This design was run with modified .lib files in place of the original ASAP7 PDK's. Gate delays, capacitances and power were changed (see the excerpt below), so these are not the results of the original ASAP7. The PDK's .lef, .gds and wire RC files are unchanged.

`src/rtl/lcd1602_responder.sv`:
```
// HD44780-style responder for the 16x2 LCD bus: latches rs/rw/data/en transactions,
// decodes the instruction set and maintains DDRAM, CGRAM, address counter and busy flag.
module lcd1602_responder #(
    parameter int unsigned BUSY_CYCLES_CMD  = 40,
    parameter int unsigned BUSY_CYCLES_HOME = 1600,
    parameter int unsigned SYNC_STAGES      = 2
) (
    input  logic       clk,
    input  logic       reset,
    input  logic       lcd_en,
    input  logic       lcd_rs,
    input  logic       lcd_rw,
    input  logic [7:0] lcd_data_in,
    output logic [7:0] lcd_data_out,
    output logic       busy,
    output logic [6:0] ac,
    output logic       ac_is_cgram,
    output logic       display_on,
    output logic       cursor_on,
    output logic       blink_on,
    output logic       entry_inc,
    output logic       two_line,
    output logic       mode_8bit,
    output logic       overrun,
    input  logic [6:0] dbg_ddram_addr,
    output logic [7:0] dbg_ddram_data,
    input  logic [5:0] dbg_cgram_addr,
    output logic [7:0] dbg_cgram_data
);

    localparam int unsigned CNT_W = $clog2(BUSY_CYCLES_HOME + BUSY_CYCLES_CMD + 1);
    localparam logic [6:0]  FILL_LAST = 7'd79;

    typedef enum logic [1:0] {IDLE, EXEC, BUSY, CLEAR_FILL} state_t;

    state_t                 state;
    logic [CNT_W-1:0]       cnt;
    logic [6:0]             fill_idx;
    logic                   lat_rs;
    logic [7:0]             lat_data;
    logic [SYNC_STAGES-1:0] en_sync;
    logic                   en_prev;
    logic                   en_rise;
    logic                   en_fall;

    logic [7:0] ddram [80];
    logic [7:0] cgram [64];

    logic       dd_we;
    logic       cg_we;
    logic [6:0] dd_waddr;
    logic [7:0] ram_wdata;

    function automatic logic dd_valid(input logic [6:0] a);
        return (a <= 7'h27) || (a >= 7'h40 && a <= 7'h67);
    endfunction

    // Second display line (0x40-0x67) packs directly after the first 40 cells.
    function automatic logic [6:0] dd_index(input logic [6:0] a);
        return (a < 7'h40) ? a : a - 7'h18;
    endfunction

    function automatic logic [6:0] step_ac(input logic [6:0] a, input logic cg, input logic inc);
        logic [6:0] r;
        if (cg) begin
            r = {1'b0, inc ? a[5:0] + 6'd1 : a[5:0] - 6'd1};
        end else if (inc) begin
            if (a < 7'h27 || (a >= 7'h40 && a < 7'h67)) r = a + 7'd1;
            else if (a < 7'h40)                          r = 7'h40;
            else                                         r = 7'h00;
        end else begin
            if ((a > 7'h00 && a <= 7'h27) || (a > 7'h40 && a <= 7'h67)) r = a - 7'd1;
            else if (a >= 7'h28 && a <= 7'h40)                          r = 7'h27;
            else                                                        r = 7'h67;
        end
        return r;
    endfunction

    always_ff @(posedge clk or negedge reset) begin
        if (!reset) begin
            en_sync <= '0;
            en_prev <= 1'b0;
        end else begin
            en_sync[0] <= lcd_en;
            for (int unsigned i = 1; i < SYNC_STAGES; i++) en_sync[i] <= en_sync[i-1];
            en_prev <= en_sync[SYNC_STAGES-1];
        end
    end

    assign en_rise = en_sync[SYNC_STAGES-1] & ~en_prev;
    assign en_fall = ~en_sync[SYNC_STAGES-1] & en_prev;

    always_comb begin
        dd_we     = 1'b0;
        cg_we     = 1'b0;
        dd_waddr  = '0;
        ram_wdata = '0;
        if (state == CLEAR_FILL) begin
            dd_we     = 1'b1;
            dd_waddr  = fill_idx;
            ram_wdata = 8'h20;
        end else if (state == EXEC && lat_rs) begin
            ram_wdata = lat_data;
            if (ac_is_cgram) begin
                cg_we = 1'b1;
            end else if (dd_valid(ac)) begin
                dd_we    = 1'b1;
                dd_waddr = dd_index(ac);
            end
        end
    end

    always_ff @(posedge clk) begin
        if (dd_we) ddram[dd_waddr] <= ram_wdata;
        if (cg_we) cgram[ac[5:0]] <= ram_wdata;
    end

    always_comb begin
        dbg_ddram_data = dd_valid(dbg_ddram_addr) ? ddram[dd_index(dbg_ddram_addr)] : '0;
        dbg_cgram_data = cgram[dbg_cgram_addr];
    end

    always_ff @(posedge clk or negedge reset) begin
        if (!reset) begin
            state        <= IDLE;
            cnt          <= '0;
            fill_idx     <= '0;
            lat_rs       <= 1'b0;
            lat_data     <= '0;
            lcd_data_out <= '0;
            busy         <= 1'b0;
            ac           <= '0;
            ac_is_cgram  <= 1'b0;
            display_on   <= 1'b0;
            cursor_on    <= 1'b0;
            blink_on     <= 1'b0;
            entry_inc    <= 1'b1;
            two_line     <= 1'b0;
            mode_8bit    <= 1'b1;
            overrun      <= 1'b0;
        end else begin
            overrun <= 1'b0;

            // Status reads are always served; data reads only when idle.
            if (en_rise && lcd_rw) begin
                if (!lcd_rs)          lcd_data_out <= {busy, ac};
                else if (busy)        overrun      <= 1'b1;
                else if (ac_is_cgram) lcd_data_out <= cgram[ac[5:0]];
                else if (dd_valid(ac)) lcd_data_out <= ddram[dd_index(ac)];
                else                  lcd_data_out <= '0;
            end

            case (state)
                IDLE: begin
                    if (en_fall) begin
                        if (!lcd_rw) begin
                            lat_rs   <= lcd_rs;
                            lat_data <= lcd_data_in;
                            busy     <= 1'b1;
                            state    <= EXEC;
                        end else if (lcd_rs) begin
                            ac <= step_ac(ac, ac_is_cgram, entry_inc);
                        end
                    end
                end

                EXEC: begin
                    state <= BUSY;
                    cnt   <= CNT_W'(BUSY_CYCLES_CMD - 1);
                    if (lat_rs) begin
                        ac <= step_ac(ac, ac_is_cgram, entry_inc);
                    end else begin
                        casez (lat_data)
                            8'b1???????: begin
                                ac          <= lat_data[6:0];
                                ac_is_cgram <= 1'b0;
                            end
                            8'b01??????: begin
                                ac          <= {1'b0, lat_data[5:0]};
                                ac_is_cgram <= 1'b1;
                            end
                            8'b001?????: begin
                                mode_8bit <= lat_data[4];
                                two_line  <= lat_data[3];
                            end
                            8'b0001????: begin
                                if (!lat_data[3]) ac <= step_ac(ac, ac_is_cgram, lat_data[2]);
                            end
                            8'b00001???: begin
                                display_on <= lat_data[2];
                                cursor_on  <= lat_data[1];
                                blink_on   <= lat_data[0];
                            end
                            8'b000001??: entry_inc <= lat_data[1];
                            8'b0000001?: begin
                                ac          <= '0;
                                ac_is_cgram <= 1'b0;
                                cnt         <= CNT_W'(BUSY_CYCLES_HOME - 1);
                            end
                            8'b00000001: begin
                                ac          <= '0;
                                ac_is_cgram <= 1'b0;
                                entry_inc   <= 1'b1;
                                cnt         <= CNT_W'(BUSY_CYCLES_HOME - 1);
                                fill_idx    <= '0;
                                state       <= CLEAR_FILL;
                            end
                            default: ;
                        endcase
                    end
                end

                // The fill consumes part of the clear's busy budget, one cell per clock.
                CLEAR_FILL: begin
                    fill_idx <= fill_idx + 7'd1;
                    cnt      <= cnt - 1'b1;
                    if (fill_idx == FILL_LAST) begin
                        if (cnt == '0) begin
                            busy  <= 1'b0;
                            state <= IDLE;
                        end else begin
                            state <= BUSY;
                        end
                    end
                end

                BUSY: begin
                    if (cnt == '0) begin
                        busy  <= 1'b0;
                        state <= IDLE;
                    end else begin
                        cnt <= cnt - 1'b1;
                    end
                end

                default: state <= IDLE;
            endcase

            if (state != IDLE && en_fall && !lcd_rw) overrun <= 1'b1;
        end
    end

endmodule

```
`config.mk`:
```
export PLATFORM = asap7
export DESIGN_NAME = lcd1602_responder
export DESIGN_NICKNAME = d
export VERILOG_FILES = /design/src/rtl/lcd1602_responder.sv
export SDC_FILE = /design/constraint.sdc
export NUM_CORES = 2
export LEC_CHECK = 0
export BUFFER_PORTS_ARGS = -buffer_cell BUFx2_ASAP7_75t_R
export CORE_MARGIN = 1.5
export CORE_UTILIZATION = 50
export CORNER = WC
export CTS_CLUSTER_DIAMETER = 20
export DETAILED_ROUTE_END_ITERATION = 12
export GPL_TIMING_DRIVEN = 0
export PLACE_DENSITY_LB_ADDON = 0.1
export SLEW_MARGIN = 40
export SYNTH_ARGS = -nofsm -noshare
export SYNTH_HDL_FRONTEND = slang
export SYNTH_SLANG_ARGS = --single-unit
export WC_NLDM_LIB_FILES = /design/modified/asap7sc7p5t_AO_RVT_SS_nldm_211120.lib /design/modified/asap7sc7p5t_INVBUF_RVT_SS_nldm_220122.lib /design/modified/asap7sc7p5t_OA_RVT_SS_nldm_211120.lib /design/modified/asap7sc7p5t_SIMPLE_RVT_SS_nldm_211120.lib /design/modified/asap7sc7p5t_SEQ_RVT_SS_nldm_220123.lib
```
`constraint.sdc`:
```
# times in ps, capacitances in fF
create_clock -name clk -period 1350 [get_ports clk]
set_input_delay 270 -clock clk [delete_from_list [all_inputs] [get_ports clk]]
set_output_delay 270 -clock clk [all_outputs]
set_load 1 [all_outputs]
```
`asap7_excerpts/config.mk`:
```
# Excerpt of asap7/config.mk
# The design's config.mk overrides what is set with ?=.
export DONT_USE_CELLS          = *x1p*_ASAP7* *xp*_ASAP7*
export DONT_USE_CELLS          += SDF* ICG*
export MIN_ROUTING_LAYER       ?= M2
export MIN_CLK_ROUTING_LAYER   ?= M4
export MAX_ROUTING_LAYER       ?= M7
```
`asap7_excerpts/tech.lef`:
```
# Excerpt of asap7/lef/asap7_tech_1x_201209.lef
LAYER M2
  TYPE ROUTING ;
  DIRECTION HORIZONTAL ;
  WIDTH 0.018 ;
  PITCH 0.045 0.036 ;
END M2
LAYER M3
  TYPE ROUTING ;
  DIRECTION VERTICAL ;
  PITCH 0.036 ;
  WIDTH 0.018 ;
END M3
LAYER M4
  TYPE ROUTING ;
  DIRECTION HORIZONTAL ;
  PITCH 0.048 ;
  WIDTH 0.024 ;
END M4
LAYER M5
  TYPE ROUTING ;
  DIRECTION VERTICAL ;
  PITCH 0.048 ;
  WIDTH 0.024 ;
END M5
LAYER M6
  TYPE ROUTING ;
  DIRECTION HORIZONTAL ;
  PITCH 0.064 ;
  WIDTH 0.032 ;
END M6
LAYER M7
  TYPE ROUTING ;
  DIRECTION VERTICAL ;
  PITCH 0.064 ;
  WIDTH 0.032 ;
  TYPE ROUTING ;
  DIRECTION VERTICAL ;
END M7
# Excerpt of asap7/lef/asap7sc7p5t_28_R_1x_220121a.lef
SITE asap7sc7p5t
  CLASS CORE ;
  SIZE 0.054 BY 0.270 ;
END asap7sc7p5t
```
`asap7_excerpts/setRC.tcl`:
```
# Excerpt of asap7/setRC.tcl
# kohm/um and fF/um, for estimates until the routed wires are extracted.
set_layer_rc -layer M2 -resistance 4.62311E-02 -capacitance 1.84542E-01
set_layer_rc -layer M3 -resistance 3.63251E-02 -capacitance 1.53955E-01
set_layer_rc -layer M4 -resistance 2.03083E-02 -capacitance 1.89434E-01
set_layer_rc -layer M5 -resistance 1.93005E-02 -capacitance 1.71593E-01
set_layer_rc -layer M6 -resistance 1.18619E-02 -capacitance 1.76146E-01
set_layer_rc -layer M7 -resistance 1.25311E-02 -capacitance 1.47030E-01
set_wire_rc -signal -resistance 3.23151E-02 -capacitance 1.73323E-01
set_wire_rc -clock -resistance 5.13971E-02 -capacitance 1.44549E-01
```
`asap7_excerpts/modified/cells.lib`:
```
/* modified .lib (not the original values) */
/* An excerpt, not the whole library; the values are the modified ones that the flow read. Cells:
   for some kinds of gate, the type with the most instances after synthesis. It also covers part of
   the worst setup path after synthesis. Delay tables are given for some arcs of that path, cut to
   the rows and columns near its slews and loads. Of an arc's conditions, only those that set its
   delay on the path are kept. Further tables are examples, with their first few index points only.
   Units and nominal conditions, the same in each file, are given once. Other cells, attributes and
   tables are omitted. */
/* /design/modified/asap7sc7p5t_AO_RVT_SS_nldm_211120.lib (modified) */
library (asap7sc7p5t_AO_RVT_SS_nldm_211120) {
  delay_model : table_lookup;
  capacitive_load_unit (1,ff);
  leakage_power_unit : "1pW";
  time_unit : "1ps";
  voltage_unit : "1V";
  nom_voltage : 0.63;
  lu_table_template (delay_template_7x7_x1) {
    variable_1 : input_net_transition;
    variable_2 : total_output_net_capacitance;
  }
  power_lut_template (power_template_7x7_x1) {
    variable_1 : input_transition_time;
    variable_2 : total_output_net_capacitance;
  }
  cell (AO21x1_ASAP7_75t_R) {
    area : 0.08748;
    leakage_power () {
      value : 2872.03;
    }
    pin (Y) {
      direction : output;
      function : "(A1 * A2) + (B)";
      timing () {
        related_pin : "A2";
        timing_sense : positive_unate;
        timing_type : combinational;
        cell_fall (delay_template_7x7_x1) {
          index_1 ("10, 20, 40");
          index_2 ("0.72, 1.44, 2.88");
          values ( \
            "39.6518, 45.7508, 56.2385", \
            "43.4929, 49.5775, 60.0925", \
            "51.1414, 57.1454, 67.6878" \
          );
        }
      }
      timing () {
        related_pin : "B";
        timing_sense : positive_unate;
        timing_type : combinational;
        when : "(!A1 * A2)";
        cell_fall (delay_template_7x7_x1) {
          index_1 ("20, 40, 80");
          index_2 ("0.72, 1.44, 2.88");
          values ( \
            "46.4179, 52.58, 63.1319", \
            "52.6778, 58.8431, 69.4287", \
            "61.7123, 68.3244, 79.3604" \
          );
        }
      }
      internal_power () {
        related_pin : "B";
        when : "(!A1 * !A2)";
        rise_power (power_template_7x7_x1) {
          index_1 ("5, 10");
          index_2 ("0.72, 1.44");
          values ( \
            "0.0858701, 0.088687", \
            "0.0833827, 0.0863087" \
          );
        }
      }
    }
    pin (A1) {
      direction : input;
      capacitance : 0.622552;
      rise_capacitance : 0.622552;
      fall_capacitance : 0.613543;
    }
    pin (A2) {
      direction : input;
      capacitance : 0.639185;
      rise_capacitance : 0.638897;
      fall_capacitance : 0.639185;
    }
    pin (B) {
      direction : input;
      capacitance : 0.640261;
      rise_capacitance : 0.635663;
      fall_capacitance : 0.640261;
    }
  }
}
/* /design/modified/asap7sc7p5t_INVBUF_RVT_SS_nldm_220122.lib (modified) */
library (asap7sc7p5t_INVBUF_RVT_SS_nldm_211120) {
  lu_table_template (delay_template_7x7_x1) {
    variable_1 : input_net_transition;
    variable_2 : total_output_net_capacitance;
  }
  cell (BUFx2_ASAP7_75t_R) {
    area : 0.0729;
    leakage_power () {
      value : 2225.36;
    }
    pin (Y) {
      direction : output;
      function : "A";
    }
    pin (A) {
      direction : input;
      capacitance : 0.65845;
      rise_capacitance : 0.65845;
      fall_capacitance : 0.658288;
    }
  }
  cell (BUFx3_ASAP7_75t_R) {
    area : 0.08748;
    pin (Y) {
      direction : output;
      function : "A";
      timing () {
        related_pin : "A";
        timing_sense : positive_unate;
        timing_type : combinational;
        cell_rise (delay_template_7x7_x1) {
          index_1 ("5, 10, 20, 40, 80, 160, 320");
          index_2 ("2.88, 5.76, 11.52");
          values ( \
            "30.7186, 38.815, 54.118", \
            "32.8439, 40.9558, 56.266", \
            "37.3613, 45.462, 60.7668", \
            "45.527, 53.5913, 68.8852", \
            "57.4547, 65.732, 81.1428", \
            "74.2415, 82.7878, 98.1326", \
            "96.8992, 106.153, 121.813" \
          );
        }
      }
    }
    pin (A) {
      direction : input;
      capacitance : 0.764019;
      rise_capacitance : 0.763953;
      fall_capacitance : 0.764019;
    }
  }
  cell (INVx1_ASAP7_75t_R) {
    area : 0.04374;
    leakage_power () {
      value : 1089.02;
    }
    pin (Y) {
      direction : output;
      function : "!A";
      timing () {
        related_pin : "A";
        timing_sense : negative_unate;
        timing_type : combinational;
        cell_rise (delay_template_7x7_x1) {
          index_1 ("5, 10");
          index_2 ("0.72, 1.44");
          values ( \
            "17.2887, 25.4445", \
            "20.3676, 28.5797" \
          );
        }
      }
    }
    pin (A) {
      direction : input;
      capacitance : 0.596129;
      rise_capacitance : 0.596129;
      fall_capacitance : 0.595455;
    }
  }
}
/* /design/modified/asap7sc7p5t_OA_RVT_SS_nldm_211120.lib (modified) */
library (asap7sc7p5t_OA_RVT_SS_nldm_211120) {
  lu_table_template (delay_template_7x7_x1) {
    variable_1 : input_net_transition;
    variable_2 : total_output_net_capacitance;
  }
  cell (OA211x2_ASAP7_75t_R) {
    area : 0.11664;
    leakage_power () {
      value : 3322.19;
    }
    pin (Y) {
      direction : output;
      function : "(A1 * B * C) + (A2 * B * C)";
      timing () {
        related_pin : "A2";
        timing_sense : positive_unate;
        timing_type : combinational;
        cell_fall (delay_template_7x7_x1) {
          index_1 ("20, 40");
          index_2 ("1.44, 2.88, 5.76");
          values ( \
            "69.2377, 77.2913, 90.1193", \
            "76.8896, 84.9425, 97.7514" \
          );
        }
      }
    }
    pin (A1) {
      direction : input;
      capacitance : 0.656151;
      rise_capacitance : 0.652578;
      fall_capacitance : 0.656151;
    }
    pin (A2) {
      direction : input;
      capacitance : 0.698034;
      rise_capacitance : 0.698034;
      fall_capacitance : 0.697382;
    }
    pin (B) {
      direction : input;
      capacitance : 0.529166;
      rise_capacitance : 0.529166;
      fall_capacitance : 0.521906;
    }
    pin (C) {
      direction : input;
      capacitance : 0.543976;
      rise_capacitance : 0.543976;
      fall_capacitance : 0.53399;
    }
  }
}
/* /design/modified/asap7sc7p5t_SIMPLE_RVT_SS_nldm_211120.lib (modified) */
library (asap7sc7p5t_SIMPLE_RVT_SS_nldm_211120) {
  lu_table_template (delay_template_7x7_x1) {
    variable_1 : input_net_transition;
    variable_2 : total_output_net_capacitance;
  }
  power_lut_template (power_template_7x7_x1) {
    variable_1 : input_transition_time;
    variable_2 : total_output_net_capacitance;
  }
  cell (AND3x1_ASAP7_75t_R) {
    area : 0.08748;
    leakage_power () {
      value : 1990.3;
    }
    pin (Y) {
      direction : output;
      function : "(A * B * C)";
      timing () {
        related_pin : "A";
        timing_sense : positive_unate;
        timing_type : combinational;
        cell_rise (delay_template_7x7_x1) {
          index_1 ("5, 10");
          index_2 ("0.72, 1.44, 2.88");
          values ( \
            "43.0428, 50.8729, 64.457", \
            "44.6675, 52.4515, 66.0744" \
          );
        }
      }
    }
    pin (A) {
      direction : input;
      capacitance : 0.565128;
      rise_capacitance : 0.563457;
      fall_capacitance : 0.565128;
    }
    pin (B) {
      direction : input;
      capacitance : 0.526467;
      rise_capacitance : 0.526467;
      fall_capacitance : 0.517044;
    }
    pin (C) {
      direction : input;
      capacitance : 0.525653;
      rise_capacitance : 0.525653;
      fall_capacitance : 0.514409;
    }
  }
  cell (NAND2x1_ASAP7_75t_R) {
    area : 0.08748;
    leakage_power () {
      value : 1009.7;
    }
    pin (Y) {
      direction : output;
      function : "(!A) + (!B)";
      timing () {
        related_pin : "A";
        timing_sense : negative_unate;
        timing_type : combinational;
        cell_rise (delay_template_7x7_x1) {
          index_1 ("5, 10, 20");
          index_2 ("0.72, 1.44, 2.88");
          values ( \
            "21.4366, 28.2339, 41.542", \
            "23.7912, 30.6469, 44.0102", \
            "28.8575, 35.6715, 49.0353" \
          );
        }
      }
      internal_power () {
        related_pin : "B";
        rise_power (power_template_7x7_x1) {
          index_1 ("5, 10, 20");
          index_2 ("0.72, 1.44");
          values ( \
            "0.216768, 0.223548", \
            "0.207865, 0.216355", \
            "0.200952, 0.205531" \
          );
        }
      }
    }
    pin (A) {
      direction : input;
      capacitance : 0.934148;
      rise_capacitance : 0.934148;
      fall_capacitance : 0.901344;
    }
    pin (B) {
      direction : input;
      capacitance : 0.933688;
      rise_capacitance : 0.933596;
      fall_capacitance : 0.933688;
    }
  }
  cell (NOR2x1_ASAP7_75t_R) {
    area : 0.08748;
    leakage_power () {
      value : 1352.53;
    }
    pin (Y) {
      direction : output;
      function : "(!A * !B)";
      timing () {
        related_pin : "B";
        timing_sense : negative_unate;
        timing_type : combinational;
        cell_fall (delay_template_7x7_x1) {
          index_1 ("40, 80");
          index_2 ("0.72, 1.44, 2.88");
          values ( \
            "30.2786, 37.9285, 49.8767", \
            "41.004, 51.7744, 68.171" \
          );
        }
      }
    }
    pin (A) {
      direction : input;
      capacitance : 1.41031;
      rise_capacitance : 1.36964;
      fall_capacitance : 1.41031;
    }
    pin (B) {
      direction : input;
      capacitance : 1.43348;
      rise_capacitance : 1.43348;
      fall_capacitance : 1.4309;
    }
  }
  cell (OR3x1_ASAP7_75t_R) {
    area : 0.08748;
    leakage_power () {
      value : 1213.76;
    }
    pin (Y) {
      direction : output;
      function : "(A) + (B) + (C)";
      timing () {
        related_pin : "B";
        timing_sense : positive_unate;
        timing_type : combinational;
        cell_fall (delay_template_7x7_x1) {
          index_1 ("20, 40, 80");
          index_2 ("0.72, 1.44");
          values ( \
            "63.8672, 71.5952", \
            "69.9605, 77.709", \
            "80.4587, 88.5185" \
          );
        }
      }
    }
    pin (A) {
      direction : input;
      capacitance : 0.79631;
      rise_capacitance : 0.79631;
      fall_capacitance : 0.795237;
    }
    pin (B) {
      direction : input;
      capacitance : 0.740809;
      rise_capacitance : 0.731248;
      fall_capacitance : 0.740809;
    }
    pin (C) {
      direction : input;
      capacitance : 0.741565;
      rise_capacitance : 0.72861;
      fall_capacitance : 0.741565;
    }
  }
  cell (TIEHIx1_ASAP7_75t_R) {
    area : 0.04374;
    leakage_power () {
      value : 2.16676;
    }
    pin (H) {
      direction : output;
      function : "1";
    }
  }
  cell (XNOR2x2_ASAP7_75t_R) {
    area : 0.16038;
    leakage_power () {
      value : 3247.16;
    }
    pin (Y) {
      direction : output;
      function : "(A * B) + (!A * !B)";
      timing () {
        related_pin : "A";
        timing_sense : positive_unate;
        timing_type : combinational;
        when : "B";
        cell_rise (delay_template_7x7_x1) {
          index_1 ("5, 10");
          index_2 ("1.44, 2.88, 5.76");
          values ( \
            "33.8372, 40.0819, 50.8716", \
            "35.2415, 41.4883, 52.2791" \
          );
        }
      }
    }
    pin (A) {
      direction : input;
      capacitance : 0.920235;
      rise_capacitance : 0.919405;
      fall_capacitance : 0.920235;
    }
    pin (B) {
      direction : input;
      capacitance : 0.875967;
      rise_capacitance : 0.875967;
      fall_capacitance : 0.789121;
    }
  }
}
/* /design/modified/asap7sc7p5t_SEQ_RVT_SS_nldm_220123.lib (modified) */
library (asap7sc7p5t_SEQ_RVT_SS_nldm_220123) {
  lu_table_template (delay_template_7x7) {
    variable_1 : input_net_transition;
    variable_2 : total_output_net_capacitance;
  }
  power_lut_template (passive_power_template_7x1) {
    variable_1 : input_transition_time;
  }
  cell (DFFHQNx1_ASAP7_75t_R) {
    area : 0.2916;
    leakage_power () {
      value : 5037.18;
    }
    pin (QN) {
      direction : output;
      function : "IQN";
      timing () {
        related_pin : "CLK";
        timing_sense : non_unate;
        timing_type : rising_edge;
        cell_rise (delay_template_7x7) {
          index_1 ("5, 10");
          index_2 ("0.72, 1.44, 2.88");
          values ( \
            "117.808, 130.874, 152.27", \
            "120.898, 133.955, 155.361" \
          );
        }
      }
    }
    pin (CLK) {
      direction : input;
      capacitance : 0.580629;
      rise_capacitance : 0.580537;
      fall_capacitance : 0.580629;
      internal_power () {
        when : "(!D * !QN)";
        fall_power (passive_power_template_7x1) {
          index_1 ("5, 10");
          values ( \
            "0.47838, 0.476151" \
          );
        }
      }
    }
    pin (D) {
      direction : input;
      capacitance : 0.682144;
      rise_capacitance : 0.682144;
      fall_capacitance : 0.674254;
    }
    ff (IQN,IQNN) {
      clocked_on : "CLK";
      next_state : "!D";
    }
  }
}
```
(results with the modified .lib)
The excerpt's cells in the synthesized netlist --
Instances and area:
- AO21x1 | count 1225, area 107.163 µm²
- DFFHQNx1 | count 1152, area 335.923 µm²
- NAND2x1 | count 1091, area 95.441 µm²
- OA211x2 | count 806, area 94.012 µm²
- INVx1 | count 760, area 33.242 µm²
- NOR2x1 | count 712, area 62.286 µm²
- BUFx2 | count 703, area 51.249 µm²
- OR3x1 | count 419, area 36.654 µm²
- AND3x1 | count 221, area 19.333 µm²
- BUFx3 | count 103, area 9.010 µm²
- XNOR2x2 | count 11, area 1.764 µm²
- TIEHIx1 | count 1, area 0.044 µm²
- other types (42) | count 1569, area 195.780 µm²
- all cells | count 8773, area 1041.901 µm²

Worst setup path after synthesis, arc by arc --
Ideal clock, no wire load.
Launch: path type input port to output port, input arrival 270.0 ps
Arc by arc:
- BUFx3 | pins A to Y, edges rise to rise, slew at the input 0.0 ps, load 5.27 fF, arc delay 35.3 ps, output arrival 305.3 ps
- BUFx2 | pins A to Y, edges rise to rise, slew at the input 37.7 ps, load 6.69 fF, arc delay 65.2 ps, output arrival 370.5 ps
- BUFx2 | pins A to Y, edges rise to rise, slew at the input 64.1 ps, load 9.17 fF, arc delay 83.5 ps, output arrival 454.0 ps
- BUFx3 | pins A to Y, edges rise to rise, slew at the input 85.6 ps, load 7.42 fF, arc delay 71.4 ps, output arrival 525.4 ps
- BUFx3 | pins A to Y, edges rise to rise, slew at the input 51.7 ps, load 11.22 fF, arc delay 71.7 ps, output arrival 597.0 ps
- NOR2x1 | pins B to Y, edges rise to fall, slew at the input 71.7 ps, load 0.64 fF, arc delay 37.6 ps, output arrival 634.7 ps
- AO21x1 | pins B to Y, edges fall to fall, slew at the input 54.7 ps, load 0.64 fF, arc delay 55.3 ps, output arrival 690.0 ps
- AO21x1 | pins A2 to Y, edges fall to fall, slew at the input 20.6 ps, load 0.70 fF, arc delay 43.5 ps, output arrival 733.5 ps
- OA211x2 | pins A2 to Y, edges fall to fall, slew at the input 20.9 ps, load 0.74 fF, arc delay 65.7 ps, output arrival 799.2 ps
- OR3x1 | pins B to Y, edges fall to fall, slew at the input 27.6 ps, load 0.52 fF, arc delay 64.1 ps, output arrival 863.3 ps
- OA211x2 | pins B to Y, edges fall to fall, slew at the input 26.7 ps, load 1.00 fF, arc delay 76.6 ps, output arrival 939.9 ps
At the end point: arrival time 939.9 ps, data required time 1080.0 ps, path slack 140.1 ps

(results with the modified .lib)
==> summary.txt <==
CTS
  – Sink Count: between 1,000 and 1,500
  – CTS tree: done
  – Hold buffers post-CTS: 0
  – Root Buffer: BUFx16f
  – Clk slew on worst S/H paths: about 33 ps
  – CTS H-Tree Depth: 3
  – Max Buffers Root-to-Sink: 3
  – Insertion delay to the later sink of the worst-skew pair: 193 ps
  – Num CTS Buffers: 67
  – Post-CTS Setup Inserts: 0

STA
  – Slack of the critical path: -24.7 ps
  – # setup viols final: 18
  – Fin. max-slew vios: 0
  – Max frequency: 727 MHz
  – Fin crit share: 1.02
  – Clk_skew: ~23 ps
  – Fin. Hold Viols: 0
  – RSZ-0062 raised after global routing: no
  – Worst Max-Slew Pin Slew: 219 ps
  – Worst slew margin: 0.315
  – Min Tclk post-route: 1375 ps
  – Hold WS: 44.3 ps

Logic synthesis
  – Top cells by area, synth: DFFHQNx1 32%, AO21x1 10%, NAND2x1 9.2%
  – Synthesized flop and latch total: ~1,200
  – Post-synthesis sequential area ratio: 0.343
  – Share of synthesized registers carrying an async set or reset: 0.0464
  – Area leader, netlist: DFFHQNx1
  – Post-Syn Area: 1040 um2
  – Yosys warns: 1
  – Yosys cell types: 54
  – Area share of the largest cell type after synthesis: 0.322
  – Synth Flop Type: DFFHQNx1
  – Syn Area/Cell: 0.119 um2
  – Gate count after technology mapping: slightly below 9,000

Routing
  – Drt wl/cell: 5.49 um
  – Total length of routed wires: 53.2 mm
  – WL M3: 21.1 mm
  – Residual DRC: 0
  – Initial drt markers: 3,769
  – M2 Wirelength: 13.8 mm
  – Vias: 101,668
  – Drt pass-1 iters: 6
  – Antenna-violating nets left: 0
  – Mean number of vias per cell: roughly 10
  – WL M4: 12.1 mm

Die
  – # IOs: 66
  – Row count: around 170
  – Die W: 48.6 um
  – Core Area: 2070 um2
  – Die area: 2370 um2
  – Initial Utilization: 0.503
  – Die Ht: around 49 um

Critical path
  – Critical Path AT: 1105 ps
  – CP endpoint kind: output port
  – Startpoint Class: flip-flop
  – Critical path required time: 1080 ps
  – Critical path peak fanout: 10
  – WS Path Type: flip-flop to output port

Place
  – Routability cong.: 0.769
  – Detailed Place HPWL: a little under 40 mm
  – Post-Place Cells: 9,545
  – Placed Area: 1080 um2
  – I/O Buffers: 62

GRT
  – Total GRT Usage: 0.254
  – First-pass GRT wire length: 66.4 mm
  – Vias in the first global route: between 70,000 and 80,000
  – Remaining Overflow, GRT: 0
  – Pin count of the biggest net entering global routing: 26

Worst hold path
  – Min-delay worst type: primary input to asynchronous set/reset pin

Pwr
  – Worst VDD drop: roughly 2.1 mV
  – Sw Ratio: 0.400
  – Net Switching: 1590 uW
  – Int Power: 2370 uW
  – Sequential group share of total power: 0.232
  – Combinational share of power: 0.484
  – LEAKAGE: 21.1 uW
  – Clock network power share: 0.285
  – Power Density: 3530 nW/um2

Finish
  – Commonest cells after routing, fill and taps aside: 1,225 x AO21x1, 1,152 x DFFHQNx1, 1,091 x NAND2x1, 806 x OA211x2, 784 x BUFx2
  – Commonest non-fill, non-tap cell in the layout: AO21x1
  – Design area: 1130 um2
  – Nets: between 9,000 and 10,000
  – Layout fillers: 11,455
  – Share of cells above drive strength 1: 0.350
  – Area Growth Syn to Fin: 8.21%
  – N_diodes: 0
  – Post-route insts no fill: between 9,000 and 10,000

Run status
  – Status: finished, violations left
  – Failing checks: setup timing

Job
  – MaxCap Viol Count: 0
-- final timing paths --
kind | end | depth (start not counted) | startpoint | slack (ps)
worst max-delay path | ac[2] | 8 | ac[2] | -25
worst min-delay path | overrun | 1 | reset | 44
worst max register to register | lcd_data_out[2] | 15 | ac[0] | -4
worst min register to register | en_sync[1] | 1 | en_sync[0] | 135
max in group asynchronous | entry_inc | 2 | reset | 1134
min in group clk | en_sync[0] | 1 | lcd_en | 67
-- registers in the layout, indices dropped and copies added, names as in the netlist, 2 cells and up --
name,cells
cgram,512
lcd_data_out,8
ac,7
state,2
en_sync,2
lat_data,8
fill_idx,7
ddram,640
cnt,11
-- timing repair --
| item | CTS | global route |
|---|---|---|
| resized for setup | 53 | 20 |
| pin swaps | 4 | 0 |
| endpoints found under the hold margin | 0 | 0 |
| endpoints found under the setup margin | 14 | 12 |
-- layout make-up --
type	instances	area (um2)	share of cell area
timing repair buffer	336	30.6	0.0271
sequential	1208	357	0.317
tie	56	2.45	0.00217
clock inverter	42	4.61	0.00409
multi-input combinational	5930	583	0.517
clock buffer	79	33.2	0.0294
tap	421	12.3	0.0109
inverter	774	34.3	0.0304
buffer	859	70.1	0.0621
-- power by group through the flow --
stage	Clock, uW	Combinational, uW	Sequential, uW
final	1130	1930	922
after global routing	1150	1850	922
after CTS	1120	1760	923
after detailed placement	0	1760	956
after global placement	0	1660	957
after floorplan	0	1090	954
-- logic make-up after synthesis --
logic type / after synthesis / synth area share
AOI/OAI and AO/OA: 3087 / 0.315
xor gates and xnor gates: 16 / 0.00246
buffers and inverters: 1634 / 0.0979
DFF: 1208 / 0.343
other: 1 / 0.0000420
and+or+nand+nor: 2827 / 0.242
-- worst max-delay path, cell delays in order (launching register included) --
cell         delay, ps
DFFASRHQNx1        163
BUFx2               86
INVx1               72
BUFx2              116
BUFx2               89
BUFx4f              62
BUFx3              105
BUFx3              123
BUFx2               73
-- per-layer routing --
metal,track usage,vias to the layer above,share of wire
M5,0.137,790,0.092
M3,0.431,13722,0.40
M7,0.00543,-,0.0027
M6,0.0316,54,0.024
M1,-,30881,-
M2,0.465,52575,0.26
M4,0.219,3646,0.23
-- synthesized netlist by cell type (all sizes together), types with 56 or more instances --
library cell and count:
OR2 59, DFFHQN 1152, AO221 91, OA21 660
AO21 1230, OA211 806, OR3 423, AND3 223
BUF 860, NOR2 738, INV 774, DFFASRHQN 56
NAND2 1108, AND2 199
-- metrics by stage --
step           total power (uW)  setup TNS, ps  setup slack [ps]  utilization
2_1_floorplan              2040              0               140            -
3_3_place_gp               2620           -950              -123        0.513
3_5_place_dp               2710           -839              -120        0.524
4_1_cts                    3810              0              3.45        0.542
5_1_grt                    3920              0             0.521        0.545
6_report                   3980           -230             -24.7        0.545
No activity file was read; power rests on OpenSTA's default activity.
